### src/rtl/fifo_wr_arbiter.sv
// ---------------------------------------------------------------------------
// fifo_wr_arbiter
//
// Purpose:
//    Round-robin arbiter that shares the single write port of an 8-entry,
//    32-bit fifo between N producers. Each write is run as a short sequence:
//    full check, a one-cycle write strobe, then sampling of the fifo's
//    accept/reject response. A rejected (or unanswered) write is retried by
//    the same owner up to MAX_RETRY attempts. After that the request is
//    dropped. Every completion or drop is reported back to the requester as
//    a one-cycle pulse.
//
// Ports:
//    clk          system clock, rising edge
//    reset_n      asynchronous active-low reset
//    req          one request bit per producer. It is held high with its data
//                 stable until done or drop.
//    din_bus      producer data, slice i = din_bus[i*DW +: DW]
//    gnt          one-hot owner of the current transaction
//    done         one-cycle pulse, the owner's write was accepted
//    drop         one-cycle pulse, the owner's request was abandoned
//    fifo_wr_en   write strobe to the fifo, one cycle per attempt
//    fifo_din     write data to the fifo
//    fifo_full    fifo full flag
//    fifo_wr_ack  fifo accepted the write (cycle after wr_en is sampled)
//    fifo_wr_err  fifo rejected the write (same timing as wr_ack)
// ---------------------------------------------------------------------------
module fifo_wr_arbiter #(
   parameter int N         = 4,
   parameter int DW        = 32,
   parameter int MAX_RETRY = 3
) (
   input  logic            clk,
   input  logic            reset_n,
   input  logic [N-1:0]    req,
   input  logic [N*DW-1:0] din_bus,
   output logic [N-1:0]    gnt,
   output logic [N-1:0]    done,
   output logic [N-1:0]    drop,
   output logic            fifo_wr_en,
   output logic [DW-1:0]   fifo_din,
   input  logic            fifo_full,
   input  logic            fifo_wr_ack,
   input  logic            fifo_wr_err
);

   localparam int PW = (N > 1) ? $clog2(N) : 1;
   localparam int RW = $clog2(MAX_RETRY + 1);

   typedef enum logic [1:0] {
      IDLE  = 2'd0,
      WRITE = 2'd1,
      WAIT  = 2'd2
   } state_t;

   state_t          state_q, state_d;
   logic [PW-1:0]   rrPtr_q, rrPtr_d;
   logic [PW-1:0]   owner_q, owner_d;
   logic [RW-1:0]   retryCnt_q, retryCnt_d;
   logic            lock_q, lock_d;
   logic [N-1:0]    gnt_q, gnt_d;
   logic [N-1:0]    done_q, done_d;
   logic [N-1:0]    drop_q, drop_d;
   logic            wrEn_q, wrEn_d;
   logic [DW-1:0]   din_q, din_d;

   logic            rrFound;
   logic [PW-1:0]   rrWinner;
   logic            ownerReq;
   logic            keepOwner;
   logic            winValid;
   logic [PW-1:0]   winner;
   logic [PW-1:0]   nextOwner;
   logic            rejected;
   logic            retryExhausted;

   // Round-robin search: first set request starting at rrPtr and wrapping
   // from N-1 back to 0. The index is kept modulo N, so non-power-of-two N
   // never looks past the last requester.
   always_comb begin
      int idx;
      logic [PW-1:0] idxP;
      rrFound  = 1'b0;
      rrWinner = '0;
      idx      = 0;
      idxP     = '0;
      for (int k = 0; k < N; k++) begin
         idx = int'(rrPtr_q) + k;
         if (idx >= N) begin
            idx = idx - N;
         end
         idxP = PW'(idx);
         if (!rrFound && req[idxP]) begin
            rrFound  = 1'b1;
            rrWinner = idxP;
         end
      end
   end

   // Winner selection. A locked owner that still requests is retried ahead of
   // everybody else. A locked owner that let go of its request releases the
   // lock, and the normal round-robin result is used in the same cycle.
   // A full fifo blocks any new attempt, including a retry.
   always_comb begin
      ownerReq  = req[owner_q];
      keepOwner = lock_q && ownerReq;
      winValid  = !fifo_full && (keepOwner || rrFound);
      winner    = keepOwner ? owner_q : rrWinner;
      nextOwner = (owner_q == PW'(N - 1)) ? '0 : owner_q + PW'(1);
   end

   // Response decode for WAIT. An acknowledge always wins. An explicit error
   // and a missing response both take the retry path.
   always_comb begin
      rejected       = fifo_wr_err || !fifo_wr_ack;
      retryExhausted = (int'(retryCnt_q) + 1) >= MAX_RETRY;
   end

   // State register plus the registered outputs and bookkeeping. Reset
   // abandons any attempt in flight without reporting it.
   always_ff @(posedge clk or negedge reset_n) begin
      if (!reset_n) begin
         state_q    <= IDLE;
         rrPtr_q    <= '0;
         owner_q    <= '0;
         retryCnt_q <= '0;
         lock_q     <= 1'b0;
         gnt_q      <= '0;
         done_q     <= '0;
         drop_q     <= '0;
         wrEn_q     <= 1'b0;
         din_q      <= '0;
      end else begin
         state_q    <= state_d;
         rrPtr_q    <= rrPtr_d;
         owner_q    <= owner_d;
         retryCnt_q <= retryCnt_d;
         lock_q     <= lock_d;
         gnt_q      <= gnt_d;
         done_q     <= done_d;
         drop_q     <= drop_d;
         wrEn_q     <= wrEn_d;
         din_q      <= din_d;
      end
   end

   // Next-state logic. Every attempt runs IDLE -> WRITE -> WAIT -> IDLE, so
   // at most one attempt is issued every three cycles.
   always_comb begin
      state_d = state_q;
      unique case (state_q)
         IDLE: begin
            if (winValid) begin
               state_d = WRITE;
            end
         end
         WRITE: begin
            state_d = WAIT;
         end
         WAIT: begin
            state_d = IDLE;
         end
         default: begin
            state_d = IDLE;
         end
      endcase
   end

   // Output and bookkeeping logic. done/drop/wr_en are pulses and default to
   // zero. Grant, data, owner and the retry state hold unless a transition
   // below changes them.
   always_comb begin
      rrPtr_d    = rrPtr_q;
      owner_d    = owner_q;
      retryCnt_d = retryCnt_q;
      lock_d     = lock_q;
      gnt_d      = gnt_q;
      din_d      = din_q;
      done_d     = '0;
      drop_d     = '0;
      wrEn_d     = 1'b0;
      unique case (state_q)
         IDLE: begin
            // The owner gave up a pending retry, so its lock and count are
            // cleared before the new winner (if any) is taken.
            if (!fifo_full && lock_q && !ownerReq) begin
               lock_d     = 1'b0;
               retryCnt_d = '0;
               gnt_d      = '0;
            end
            if (winValid) begin
               owner_d        = winner;
               gnt_d          = '0;
               gnt_d[winner]  = 1'b1;
               din_d          = din_bus[int'(winner)*DW +: DW];
               wrEn_d         = 1'b1;
            end
         end
         WRITE: begin
            // The fifo samples the strobe at this edge. Data and grant stay
            // put until the response is seen.
            wrEn_d = 1'b0;
         end
         WAIT: begin
            if (fifo_wr_ack) begin
               done_d[owner_q] = 1'b1;
               gnt_d           = '0;
               retryCnt_d      = '0;
               lock_d          = 1'b0;
               rrPtr_d         = nextOwner;
            end else if (rejected) begin
               if (retryExhausted) begin
                  drop_d[owner_q] = 1'b1;
                  gnt_d           = '0;
                  retryCnt_d      = '0;
                  lock_d          = 1'b0;
                  rrPtr_d         = nextOwner;
               end else begin
                  retryCnt_d = retryCnt_q + RW'(1);
                  lock_d     = 1'b1;
               end
            end
         end
         default: begin
            gnt_d = '0;
         end
      endcase
   end

   assign gnt        = gnt_q;
   assign done       = done_q;
   assign drop       = drop_q;
   assign fifo_wr_en = wrEn_q;
   assign fifo_din   = din_q;

endmodule

### config.mk
export PLATFORM = ihp-sg13g2
export DESIGN_NAME = fifo_wr_arbiter
export DESIGN_NICKNAME = d
export VERILOG_FILES = /design/src/rtl/fifo_wr_arbiter.sv
export SDC_FILE = /design/constraint.sdc
export NUM_CORES = 1
export LEC_CHECK = 0
export BUFFER_PORTS_ARGS = -buffer_cell sg13g2_buf_2
export CAP_MARGIN = 20
export CORE_AREA = 18 18 120 174
export CTS_BUF_LIST = sg13g2_buf_8
export DETAILED_ROUTE_END_ITERATION = 10
export DIE_AREA = 0 0 138 192
export GPL_ROUTABILITY_DRIVEN = 0
export GPL_TIMING_DRIVEN = 0
export PLACE_DENSITY = 0.81
export SLEW_MARGIN = 20
export SYNTH_ARGS = -nofsm -noshare
export SYNTH_HDL_FRONTEND = slang
export SYNTH_SLANG_ARGS = --single-unit
export TNS_END_PERCENT = 50
### constraint.sdc
create_clock -name clk -period 1.6 [get_ports clk]
set_clock_uncertainty 0.2 [all_clocks]
set_input_delay 0.08 -clock clk [delete_from_list [all_inputs] [get_ports clk]]
set_output_delay 0.08 -clock clk [all_outputs]
set_load 0.01 [all_outputs]
==> impl_summary.log, run 1 <==
INFO  metric status = finished with violations
INFO  metric failed_checks = setup timing
INFO  metric p_leak = 390 nW
INFO  metric layoutNonFillerInstCount = 812
INFO  metric max-clock-path-buffers = 2
INFO  metric hold_path_depth = 3
INFO  metric place.port_buffers = 176
INFO  metric clk_pin_slew_worst_paths = 0.04 ns
INFO  metric path_delay_family = compound AO/OA/AOI/OAI gates
INFO  metric grt-ovfl-total = 0
INFO  metric setup_ws = -0.105 ns
INFO  metric synth-xor-area-share = 0%
INFO  metric grt_start_max_net_pins = 9
INFO  metric taps = 0
INFO  metric area_growth = 63.0%
INFO  metric crit_path_top_delay_cell = a221oi_1
INFO  metric p_sw = 2.43 mW
INFO  metric synth.yosys.warnings = 1
INFO  metric rrSetupSlack = -0.11 ns
INFO  metric finalHoldViolCount = 0
INFO  metric holdCritStartpoint = req[3]
INFO  metric worst-endpoint-arrival = 1.53 ns
INFO  metric detailed_place_hpwl = 18.5 mm
INFO  metric clock_tree.root_cell = buf_8
INFO  metric synth_cell_type_count = 32
INFO  metric slew_viol_final = 0
INFO  metric cts-buffers-inserted = 9
INFO  metric synth.net_count = 587
INFO  metric floorplan.die_area = 26500 um^2
INFO  metric post_synth_most_frequent_cells = dfrbpq_1, nand2_1, nor2_1
INFO  metric min_period = 1.71 ns
INFO  metric post_synth_and_or_nand_nor_area_fraction = 25.6%
INFO  metric share_of_synthesized_area_spent_on_multiplexers = 9.69%
INFO  metric timing.critical_path.required = 1.42 ns
INFO  metric fanout_violations = 0
INFO  metric number_of_cells_after_detailed_placement = 671
INFO  metric grt_setup_unrepaired = true
INFO  metric nets = 949
INFO  metric fp.dieW = 138 um
INFO  metric ys_top_cells_by_area = dfrbpq_1, mux2_1, a221oi_1
INFO  metric grt_pass1_wl = 39.7 mm
INFO  metric slew_headroom = 89.0%
INFO  metric number_of_levels_the_h_tree_was_split_into = 3
INFO  metric die_height = 192 um
INFO  metric detail_route.drc_violations = 0
INFO  metric gr-usage-all-layers = 13.8%
INFO  metric clock_power_share = 10.0%
INFO  metric post_synth.cell_area_avg = 15.9 um^2
INFO  metric synth_seq_area_share = 36.9%
INFO  metric synth-seq-cells = 54
INFO  metric worst_slew_pin_slew = 0.275 ns
INFO  metric synth.cell_area = 7170 um^2
INFO  metric postSynth.topFlopCell = dfrbpq_1
INFO  metric post_synthesis_instance_total = 450
INFO  metric avgRoutedWirePerCell = 34.1 um
INFO  metric clock_latency = 0.18 ns
INFO  metric core = 15800 um^2
INFO  metric final_design_area_no_fill = 11700 um^2
INFO  metric cp_num_cells = 11
INFO  metric sw_frac_of_total = 31.7%
INFO  metric via_per_inst = 6.76
INFO  metric postRouteAntennaNets = 0
INFO  metric seqPwrFrac = 35.8%
INFO  metric timing.critical_path.fanout_max = 8
INFO  metric floorplan.initialDensity = 45.5%
INFO  metric synth_top_area_share = 36.9%
INFO  metric r2r-end = fifo_din[11]$_DFFE_PN0P_
INFO  metric maximum_resistive_drop_on_vdd = 13.8 mV
INFO  metric cp.buffers_inverters = 5
INFO  metric power_density = 654 nW/um^2
INFO  metric insertedDiodeCount = 0
INFO  metric combinationalPowerShare = 54.2%
INFO  metric layout_worst_path_cycle_share = 107%
INFO  metric final_layout_size_suffix_gt1_share = 34.0%
INFO  metric drt_first_pass_iters = 5
INFO  metric crit_path_cell_trace = buf_8, nand3_1, a21oi_1, a221oi_1, buf_2, buf_1, a22oi_1, buf_2, buf_8, a22oi_1, a221oi_1
INFO  metric setup.worst_path.class = reg -> reg
INFO  metric setup_viol = 28
INFO  metric worst_hold_path_type = in -> reg
INFO  metric rows = 41
INFO  metric worstSetupEndpointType = flop
INFO  metric synth_comb_area_leader = simple AND/OR/NAND/NOR gates
INFO  metric yosys_top_cell_by_area = dfrbpq_1
INFO  metric setup.worst_path.start_class = flop
INFO  metric drv.max_cap_violation_count = 0
INFO  metric worstHoldEndpoint = state_q[0]$_DFFE_PN0P_
INFO  metric cts_tree = built
INFO  metric initialDrtViolationCount = 614
INFO  metric synth_compound_area_share = 17.2%
INFO  metric detail_route.wirelength = 27.7 mm
INFO  metric via_count = 5488
INFO  metric tritoncts_num_sinks = 54
INFO  metric placedInstanceArea = 9090 um^2
INFO  metric via_count_of_the_first_global_routing_pass = 5200
INFO  metric ff2ff_path_depth = 11
INFO  metric regToRegStartpoint = rrPtr_q[1]$_DFFE_PN0P_
INFO  metric yosys.cell_count.top_type = dfrbpq_1
INFO  metric max_clock_freq = 586 MHz
INFO  metric power_internal = 5.22 mW
INFO  metric ios = 182
INFO  metric timing.critical_path.slowest_cell_delay = 0.20 ns
INFO  metric grt_antenna_before_repair = 0
==> repair_timing <==
action,4_1_cts,5_1_grt
endpoints found under the hold margin,42,0
setup endpoints to repair,38,36
hold buffers,103,0
pin swaps,34,46
setup buffers,26,9
gates resized for setup,66,38
==> worst register-to-register path: cells and delay by family (launching register included) <==
family	cells	stage delay (ns)
AOI/OAI and AO/OA	5	0.58
buffers and inverters	5	0.50
DFF	1	0.19
and+or+nand+nor	1	0.08
==> flip-flops by register name, summed over array words and instances, names as in the netlist <==
signal and cells:
fifo_din 32, done 4, drop 4, gnt 4
owner_q 2, retryCnt_q 2, rrPtr_q 2, state_q 2
fifo_wr_en 1, lock_q 1
==> worst max-delay path by stage <==
stage	startpoint	to	slack (ns)
final	rrPtr_q[1]$_DFFE_PN0P_	fifo_din[11]$_DFFE_PN0P_	-0.11
after global routing	rrPtr_q[1]$_DFFE_PN0P_	fifo_din[11]$_DFFE_PN0P_	-0.15
after CTS	owner_q[1]$_DFFE_PN0P_	fifo_din[17]$_DFFE_PN0P_	-0.06
after detailed placement	rrPtr_q[1]$_DFFE_PN0P_	fifo_din[17]$_DFFE_PN0P_	-0.87
after global placement	owner_q[1]$_DFFE_PN0P_	fifo_din[21]$_DFFE_PN0P_	-0.09
after floorplan	owner_q[1]$_DFFE_PN0P_	fifo_din[17]$_DFFE_PN0P_	0.01
==> cell families (layout without fill, tap and decap cells) <==
kind of cell	count (synthesis)	count (layout)
mux	38	38
compound gates	103	103
simple gates	201	201
buf+inv	54	416
flops	54	54
==> final cells by class <==
cell class | count | area, um^2
sequential | 54 | 2650
multi-input combinational | 342 | 3780
inverter | 8 | 49.0
clock buffer | 9 | 212
timing repair buffer | 358 | 4350
fill | 629 | 4080
buffer | 39 | 633
clock inverter | 2 | 10.9
==> metal layers <==
layer	vias up	GRT usage, %	wire (um)
Metal1	2404	-	-
Metal2	2557	39.5	14000
Metal3	515	15.4	9190
Metal4	12	4.39	4520
Metal5	-	0	38
==> metrics by stage <==
step / utilization (%) / hold WS (ns) / total power [mW] / setup slack (ns) / TNS, ns
after floorplan: - / -0.0599 / 4.75 / 0.0141 / 0
after global placement: 55.6 / 0.0409 / 5.67 / -0.0895 / -1.05
after detailed placement: 57.7 / 0.0487 / 5.96 / -0.870 / -25.54
after CTS: 72.7 / -0.000920 / 7.30 / -0.0607 / -0.614
after global routing: 74.1 / 0.0000156 / 7.95 / -0.147 / -2.58
final: 74.1 / 0.00633 / 7.65 / -0.105 / -0.921
==> layout by cell type (no fill, tap or decap), drive strengths merged, types with 18 or more instances in the layout <==
cell type / n
nand2: 55
dlygate4sd3: 103
nor2: 48
dfrbpq: 54
nand3b: 20
a221oi: 35
a21oi: 18
a22oi: 23
buf: 303
and3: 21
nand3: 22
mux2: 38
==> power by group through the flow <==
stage | clock network, mW | logic [mW] | registers, mW
6_report | 0.766 | 4.14 | 2.74
5_1_grt | 0.820 | 4.36 | 2.77
4_1_cts | 0.768 | 3.81 | 2.72
3_5_place_dp | 0 | 3.24 | 2.72
3_3_place_gp | 0 | 2.96 | 2.71
2_1_floorplan | 0 | 1.97 | 2.78
Power figures use the tool's default switching activity.
==> run 2: changes to the inputs <==
--- a/config.mk
+++ b/config.mk
@@ -7,10 +7,10 @@
 export LEC_CHECK = 0
 export BUFFER_PORTS_ARGS = -buffer_cell sg13g2_buf_2
 export CAP_MARGIN = 20
-export CORE_AREA = 18 18 120 174
+export CORE_AREA = 24 24 126 180
 export CTS_BUF_LIST = sg13g2_buf_8
 export DETAILED_ROUTE_END_ITERATION = 10
-export DIE_AREA = 0 0 138 192
+export DIE_AREA = 0 0 150 204
 export GPL_ROUTABILITY_DRIVEN = 0
 export GPL_TIMING_DRIVEN = 0
 export PLACE_DENSITY = 0.81
==> run 2 against run 1 <==
  * The run still ends with setup timing unresolved
  * Final area rose by 1.3%
  * Die area is 15% higher
  * Wire length increased by 7.3%
  * Via count rose by 1.8%
  * Sequential power barely moved
  * Largest power group unchanged
==> impl_summary.log, run 2 (synthesis results as in run 1) <==
INFO  metric area_growth = 65.2%
INFO  metric hold_path_depth = 4
INFO  metric grt-ovfl-total = 0
INFO  metric finalPower = 7.77 mW
INFO  metric fp.dieW = 150 um
INFO  metric timing.critical_path.slowest_cell_delay = 0.19 ns
INFO  metric cp_num_cells = 11
INFO  metric worst-endpoint-arrival = 1.53 ns
INFO  metric worstHoldEndpoint = fifo_din[5]$_DFFE_PN0P_
INFO  metric setup.worst_path.start_class = flop
INFO  metric detailed_place_hpwl = 19.7 mm
INFO  metric number_of_levels_the_h_tree_was_split_into = 3
INFO  metric regToRegStartpoint = rrPtr_q[1]$_DFFE_PN0P_
INFO  metric status = finished with violations
INFO  metric cp.buffers_inverters = 5
INFO  metric wl_metal4 = 4.68 mm
INFO  metric crit_path_cell_trace = buf_8, nor2b_1, o21ai_1, nand4_1, buf_1, a21oi_2, buf_8, buf_16, buf_16, and3_1, a221oi_1
INFO  metric via_per_inst = 6.78
INFO  metric p_leak = 357 nW
INFO  metric cts-buffers-inserted = 9
INFO  metric rrSetupSlack = -0.09 ns
INFO  metric flip_flop_count_of_the_largest_register_all_copies_and_words_added = 32
INFO  metric worst_slew_pin_slew = 0.275 ns
INFO  metric clock_tree.root_cell = buf_8
INFO  metric final_design_area_no_fill = 11800 um^2
INFO  metric initialDrtViolationCount = 763
INFO  metric clk_pin_slew_worst_paths = 0.03 ns
INFO  metric crit_path_top_delay_cell = dfrbpq_2
INFO  metric fanout_violations = 0
INFO  metric via_count = 5585
INFO  metric placedInstanceArea = 9100 um^2
INFO  metric max_clock_freq = 593 MHz
INFO  metric drv.max_cap_violation_count = 0
INFO  metric setup_viol = 32
INFO  metric timing.critical_path.required = 1.44 ns
INFO  metric power_density = 656 nW/um^2
INFO  metric most_used_cells_in_the_layout_excluding_fill_and_tap_cells = buf_2, dlygate4sd3_1, buf_1
INFO  metric grt_setup_unrepaired = true
INFO  metric taps = 0
INFO  metric via_count_of_the_first_global_routing_pass = 5193
INFO  metric timing.critical_path.fanout_max = 8
INFO  metric r2r-end = fifo_din[15]$_DFFE_PN0P_
INFO  metric holdCritStartpoint = din_bus[69]
INFO  metric detail_route.drc_violations = 0
INFO  metric place.port_buffers = 176
INFO  metric rows = 40
INFO  metric maximum_resistive_drop_on_vdd = 11.3 mV
INFO  metric floorplan.initialDensity = 46.6%
INFO  metric postRouteAntennaNets = 0
INFO  metric slew_headroom = 89.0%
INFO  metric grt_start_max_net_pins = 9
INFO  metric max-clock-path-buffers = 2
INFO  metric grt_antenna_before_repair = 0
INFO  metric ff2ff_path_depth = 11
INFO  metric slew_viol_final = 0
INFO  metric setup_ws = -0.0861 ns
INFO  metric cts_tree = built
INFO  metric fillers = 605
INFO  metric insertedDiodeCount = 0
INFO  metric detail_route.wirelength = 29.7 mm
INFO  metric worst_hold_path_type = in -> reg
INFO  metric floorplan.die_area = 30600 um^2
INFO  metric path_delay_family = buffers and inverters
INFO  metric finalHoldViolCount = 0
INFO  metric avgRoutedWirePerCell = 36.1 um
INFO  metric drt_first_pass_iters = 5
INFO  metric timing.hold.ws = 0.00519 ns
INFO  metric wl_metal2 = 15.2 mm
INFO  metric worstSetupEndpointType = flop
INFO  metric layout.core_utilization = 77.0%
INFO  metric die_height = 204 um
INFO  metric min_period = 1.69 ns
INFO  metric leading_cell_type_in_the_layout_fill_and_taps_excluded = buf_2
INFO  metric clock_latency = 0.18 ns
INFO  metric metal3RoutedLength = 9.86 mm
INFO  metric gr-usage-all-layers = 12.6%
INFO  metric tritoncts_num_sinks = 54
INFO  metric nets = 961
INFO  metric final_layout_size_suffix_gt1_share = 33.1%
INFO  metric setup.worst_path.class = reg -> reg
INFO  metric core = 15400 um^2
INFO  metric failed_checks = setup timing
INFO  metric ios = 182
INFO  metric fin_setup_tns = -1.32 ns
INFO  metric layout_worst_path_cycle_share = 105%
INFO  metric grt_pass1_wl = 41.1 mm
[run 2: routing by layer]
metal	up-vias	GRT usage [%]	part of all wire, %
Metal5	-	0	0.091
Metal4	8	2.73	16
Metal3	561	14.6	33
Metal2	2595	35.5	51
Metal1	2421	-	-
[run 2: worst register-to-register path, stage delays in order (launching register included)]
cell and delay, ns:
dfrbpq_2 0.19, buf_8 0.08, nor2b_1 0.07, o21ai_1 0.09, nand4_1 0.19, buf_1 0.13
a21oi_2 0.13, buf_8 0.12, buf_16 0.07, buf_16 0.07, and3_1 0.12, a221oi_1 0.09
[run 2: per-stage QoR]
step           worst slack (ns)  cells
2_1_floorplan            0.0141    450
3_3_place_gp            -0.0904    626
3_5_place_dp             -0.872    672
4_1_cts                 -0.0130    811
5_1_grt                  -0.192    824
6_report                -0.0861    824
[run 2: timing repair]
item	4_1_cts	5_1_grt
hold buffers	105	1
setup endpoints to repair	37	34
hold endpoints to repair	42	1
setup buffers	28	14
gates resized for setup	71	36
pin swaps	27	30
[run 2: how the worst max path moves through the flow]
stage / endpoint / slack [ns] / from
after floorplan: fifo_din[17]$_DFFE_PN0P_ / 0.01 / owner_q[1]$_DFFE_PN0P_
after global placement: fifo_din[19]$_DFFE_PN0P_ / -0.09 / owner_q[1]$_DFFE_PN0P_
after detailed placement: fifo_din[21]$_DFFE_PN0P_ / -0.87 / rrPtr_q[1]$_DFFE_PN0P_
after CTS: fifo_din[21]$_DFFE_PN0P_ / -0.01 / owner_q[1]$_DFFE_PN0P_
after global routing: fifo_din[23]$_DFFE_PN0P_ / -0.19 / rrPtr_q[1]$_DFFE_PN0P_
final: fifo_din[15]$_DFFE_PN0P_ / -0.09 / rrPtr_q[1]$_DFFE_PN0P_
[run 2: final cells by class]
type / instances / area [um^2] / share of cell area [%]
timing repair buffer: 370 / 4480 / 37.8
multi-input combinational: 342 / 3780 / 31.9
sequential: 54 / 2650 / 22.4
buffer: 39 / 657 / 5.55
clock buffer: 9 / 212 / 1.79
inverter: 8 / 49.0 / 0.414
clock inverter: 2 / 10.9 / 0.0919
[run 2: power by group]
group	switching [mW]	total (mW)	internal (mW)
clock network	0.362	0.781	0.419
logic	1.92	4.24	2.32
registers	0.216	2.75	2.53
total	2.50	7.77	5.27
==> run 3: changes to the inputs <==
--- a/config.mk
+++ b/config.mk
@@ -13,6 +13,7 @@
 export DIE_AREA = 0 0 150 204
 export GPL_ROUTABILITY_DRIVEN = 0
 export GPL_TIMING_DRIVEN = 0
+export MAX_ROUTING_LAYER = Metal4
 export PLACE_DENSITY = 0.81
 export SLEW_MARGIN = 20
 export SYNTH_ARGS = -nofsm -noshare
==> run 3 against run 2 <==
  * The flow still finishes with violations (setup timing)
  * Register-to-register slack worse by 0.02 ns
  * Global-route usage is 4.8 points higher
  * Highest routed layer is now Metal4
  * Combinational power is 1% higher
  * Critical path type unchanged
==> impl_summary.log, run 3 (synthesis results as in run 1) <==
INFO  metric rows = 40
INFO  metric max-clock-path-buffers = 2
INFO  metric drt_first_pass_iters = 4
INFO  metric dp_slack = -0.872 ns
INFO  metric timing.critical_path.fanout_max = 8
INFO  metric crit_path_top_delay_cell = nand4_1
INFO  metric min_period = 1.71 ns
INFO  metric status = finished with violations
INFO  metric gr-usage-all-layers = 17.4%
INFO  metric finalHoldViolCount = 0
INFO  metric via_count_of_the_first_global_routing_pass = 5220
INFO  metric grt_start_max_net_pins = 9
INFO  metric clk_pin_slew_worst_paths = 0.04 ns
INFO  metric clock_tree.root_cell = buf_8
INFO  metric worst-endpoint-arrival = 1.55 ns
INFO  metric finalPower = 7.84 mW
INFO  metric taps = 0
INFO  metric timing.hold.ws = 0.00297 ns
INFO  metric via_per_inst = 6.85
INFO  metric place.port_buffers = 176
INFO  metric setup.worst_path.start_class = flop
INFO  metric wl_metal2 = 15.5 mm
INFO  metric ios = 182
INFO  metric slew_viol_final = 0
INFO  metric layout.core_utilization = 77.4%
INFO  metric final_layout_size_suffix_gt1_share = 33.2%
INFO  metric setup_ws = -0.106 ns
INFO  metric grt_setup_unrepaired = true
INFO  metric max_clock_freq = 586 MHz
INFO  metric metal3RoutedLength = 10.2 mm
INFO  metric nets = 960
INFO  metric cts-buffers-inserted = 9
INFO  metric number_of_cells_after_detailed_placement = 672
INFO  metric detail_route.wirelength = 30.1 mm
INFO  metric hold_path_depth = 4
INFO  metric via_count = 5641
INFO  metric most_used_cells_in_the_layout_excluding_fill_and_tap_cells = buf_2, dlygate4sd3_1, buf_1
INFO  metric timing.critical_path.required = 1.44 ns
INFO  metric clock_latency = 0.18 ns
INFO  metric failed_checks = setup timing
INFO  metric fp.dieW = 150 um
INFO  metric ff2ff_path_depth = 11
INFO  metric core = 15400 um^2
INFO  metric r2r-end = fifo_din[15]$_DFFE_PN0P_
INFO  metric regToRegStartpoint = rrPtr_q[1]$_DFFE_PN0P_
INFO  metric grt_antenna_before_repair = 0
INFO  metric worst_slew_pin_slew = 0.265 ns
INFO  metric cp.buffers_inverters = 5
INFO  metric grt-ovfl-total = 0
INFO  metric fillers = 608
INFO  metric worst_hold_path_type = in -> reg
INFO  metric leading_cell_type_in_the_layout_fill_and_taps_excluded = buf_2
INFO  metric die_height = 204 um
INFO  metric fanout_violations = 0
INFO  metric p_leak = 354 nW
INFO  metric worstHoldEndpoint = fifo_din[5]$_DFFE_PN0P_
INFO  metric crit_path_cell_trace = buf_8, nor2b_1, o21ai_1, nand4_1, buf_1, a21oi_2, buf_8, buf_16, buf_16, and3_1, a221oi_1
INFO  metric postRouteAntennaNets = 0
INFO  metric area_growth = 66.1%
INFO  metric floorplan.initialDensity = 46.6%
INFO  metric insertedDiodeCount = 0
INFO  metric detailed_place_hpwl = 19.7 mm
INFO  metric layoutNonFillerInstCount = 823
INFO  metric wl_metal4 = 4.47 mm
INFO  metric tritoncts_num_sinks = 54
INFO  metric drv.max_cap_violation_count = 0
INFO  metric holdCritStartpoint = din_bus[69]
INFO  metric layout_worst_path_cycle_share = 107%
INFO  metric slew_headroom = 89.4%
INFO  metric power_density = 658 nW/um^2
INFO  metric critPathLaunch = rrPtr_q[1]$_DFFE_PN0P_
INFO  metric initialDrtViolationCount = 755
INFO  metric setup.worst_path.class = reg -> reg
INFO  metric floorplan.die_area = 30600 um^2
INFO  metric flip_flop_count_of_the_largest_register_all_copies_and_words_added = 32
INFO  metric maximum_resistive_drop_on_vdd = 6.98 mV
INFO  metric path_delay_family = buffers and inverters
INFO  metric timing.critical_path.slowest_cell_delay = 0.21 ns
INFO  metric detail_route.drc_violations = 0
INFO  metric setup_viol = 32
INFO  metric grt_pass1_wl = 41.4 mm
INFO  metric number_of_levels_the_h_tree_was_split_into = 3
INFO  metric worstSetupEndpointType = flop
INFO  metric rrSetupSlack = -0.11 ns
INFO  metric avgRoutedWirePerCell = 36.6 um
INFO  metric cts_tree = built
[run 3: layout make-up]
cell class | instances | area (um^2) | area share (%)
plain buffers | 39 | 679 | 5.70
clock buffers | 9 | 212 | 1.78
clock inverters | 2 | 10.9 | 0.0914
inverters | 8 | 49.0 | 0.411
multi-input cells | 342 | 3780 | 31.8
flip-flops and latches | 54 | 2650 | 22.3
repair buffers | 369 | 4520 | 38.0
[run 3: report_power, final]
group	switching, mW	internal, mW
clock	0.369	0.419
combinational	1.95	2.35
sequential	0.215	2.53
total	2.53	5.30
[run 3: worst max-delay path by stage]
stage	end	slack [ns]	cells past startpoint
global route	fifo_din[23]$_DFFE_PN0P_	-0.17	11
floorplan	fifo_din[17]$_DFFE_PN0P_	0.01	9
CTS	fifo_din[21]$_DFFE_PN0P_	-0.01	9
detailed placement	fifo_din[21]$_DFFE_PN0P_	-0.87	12
finish	fifo_din[15]$_DFFE_PN0P_	-0.11	11
global placement	fifo_din[19]$_DFFE_PN0P_	-0.09	9
[run 3: metal layers]
metal / global-route usage, % / part of all wire, %
Metal2: 35.3 / 51
Metal3: 14.7 / 34
Metal4: 2.85 / 15
Metal5: - / 0
[run 3: what timing repair did]
action / CTS / global route
gates cloned: 0 / 0
hold endpoints to repair: 42 / 2
pin swaps: 27 / 34
hold buffers: 105 / 2
setup buffers: 28 / 12
endpoints found under the setup margin: 37 / 34
resized for setup: 71 / 42
[run 3: metrics by stage]
stage          area, um^2  TNS (ns)
4_1_cts             11500   -0.0258
2_1_floorplan        7170         0
3_3_place_gp         8770     -1.18
5_1_grt             11900     -3.39
3_5_place_dp         9100    -25.53
6_report            11900     -1.59
[run 3: tightest hold or removal path, cell delays in order]
cell and delay [ns]:
buf_2 0.05, a221oi_1 0.07, a21oi_1 0.07, a21o_1 0.06
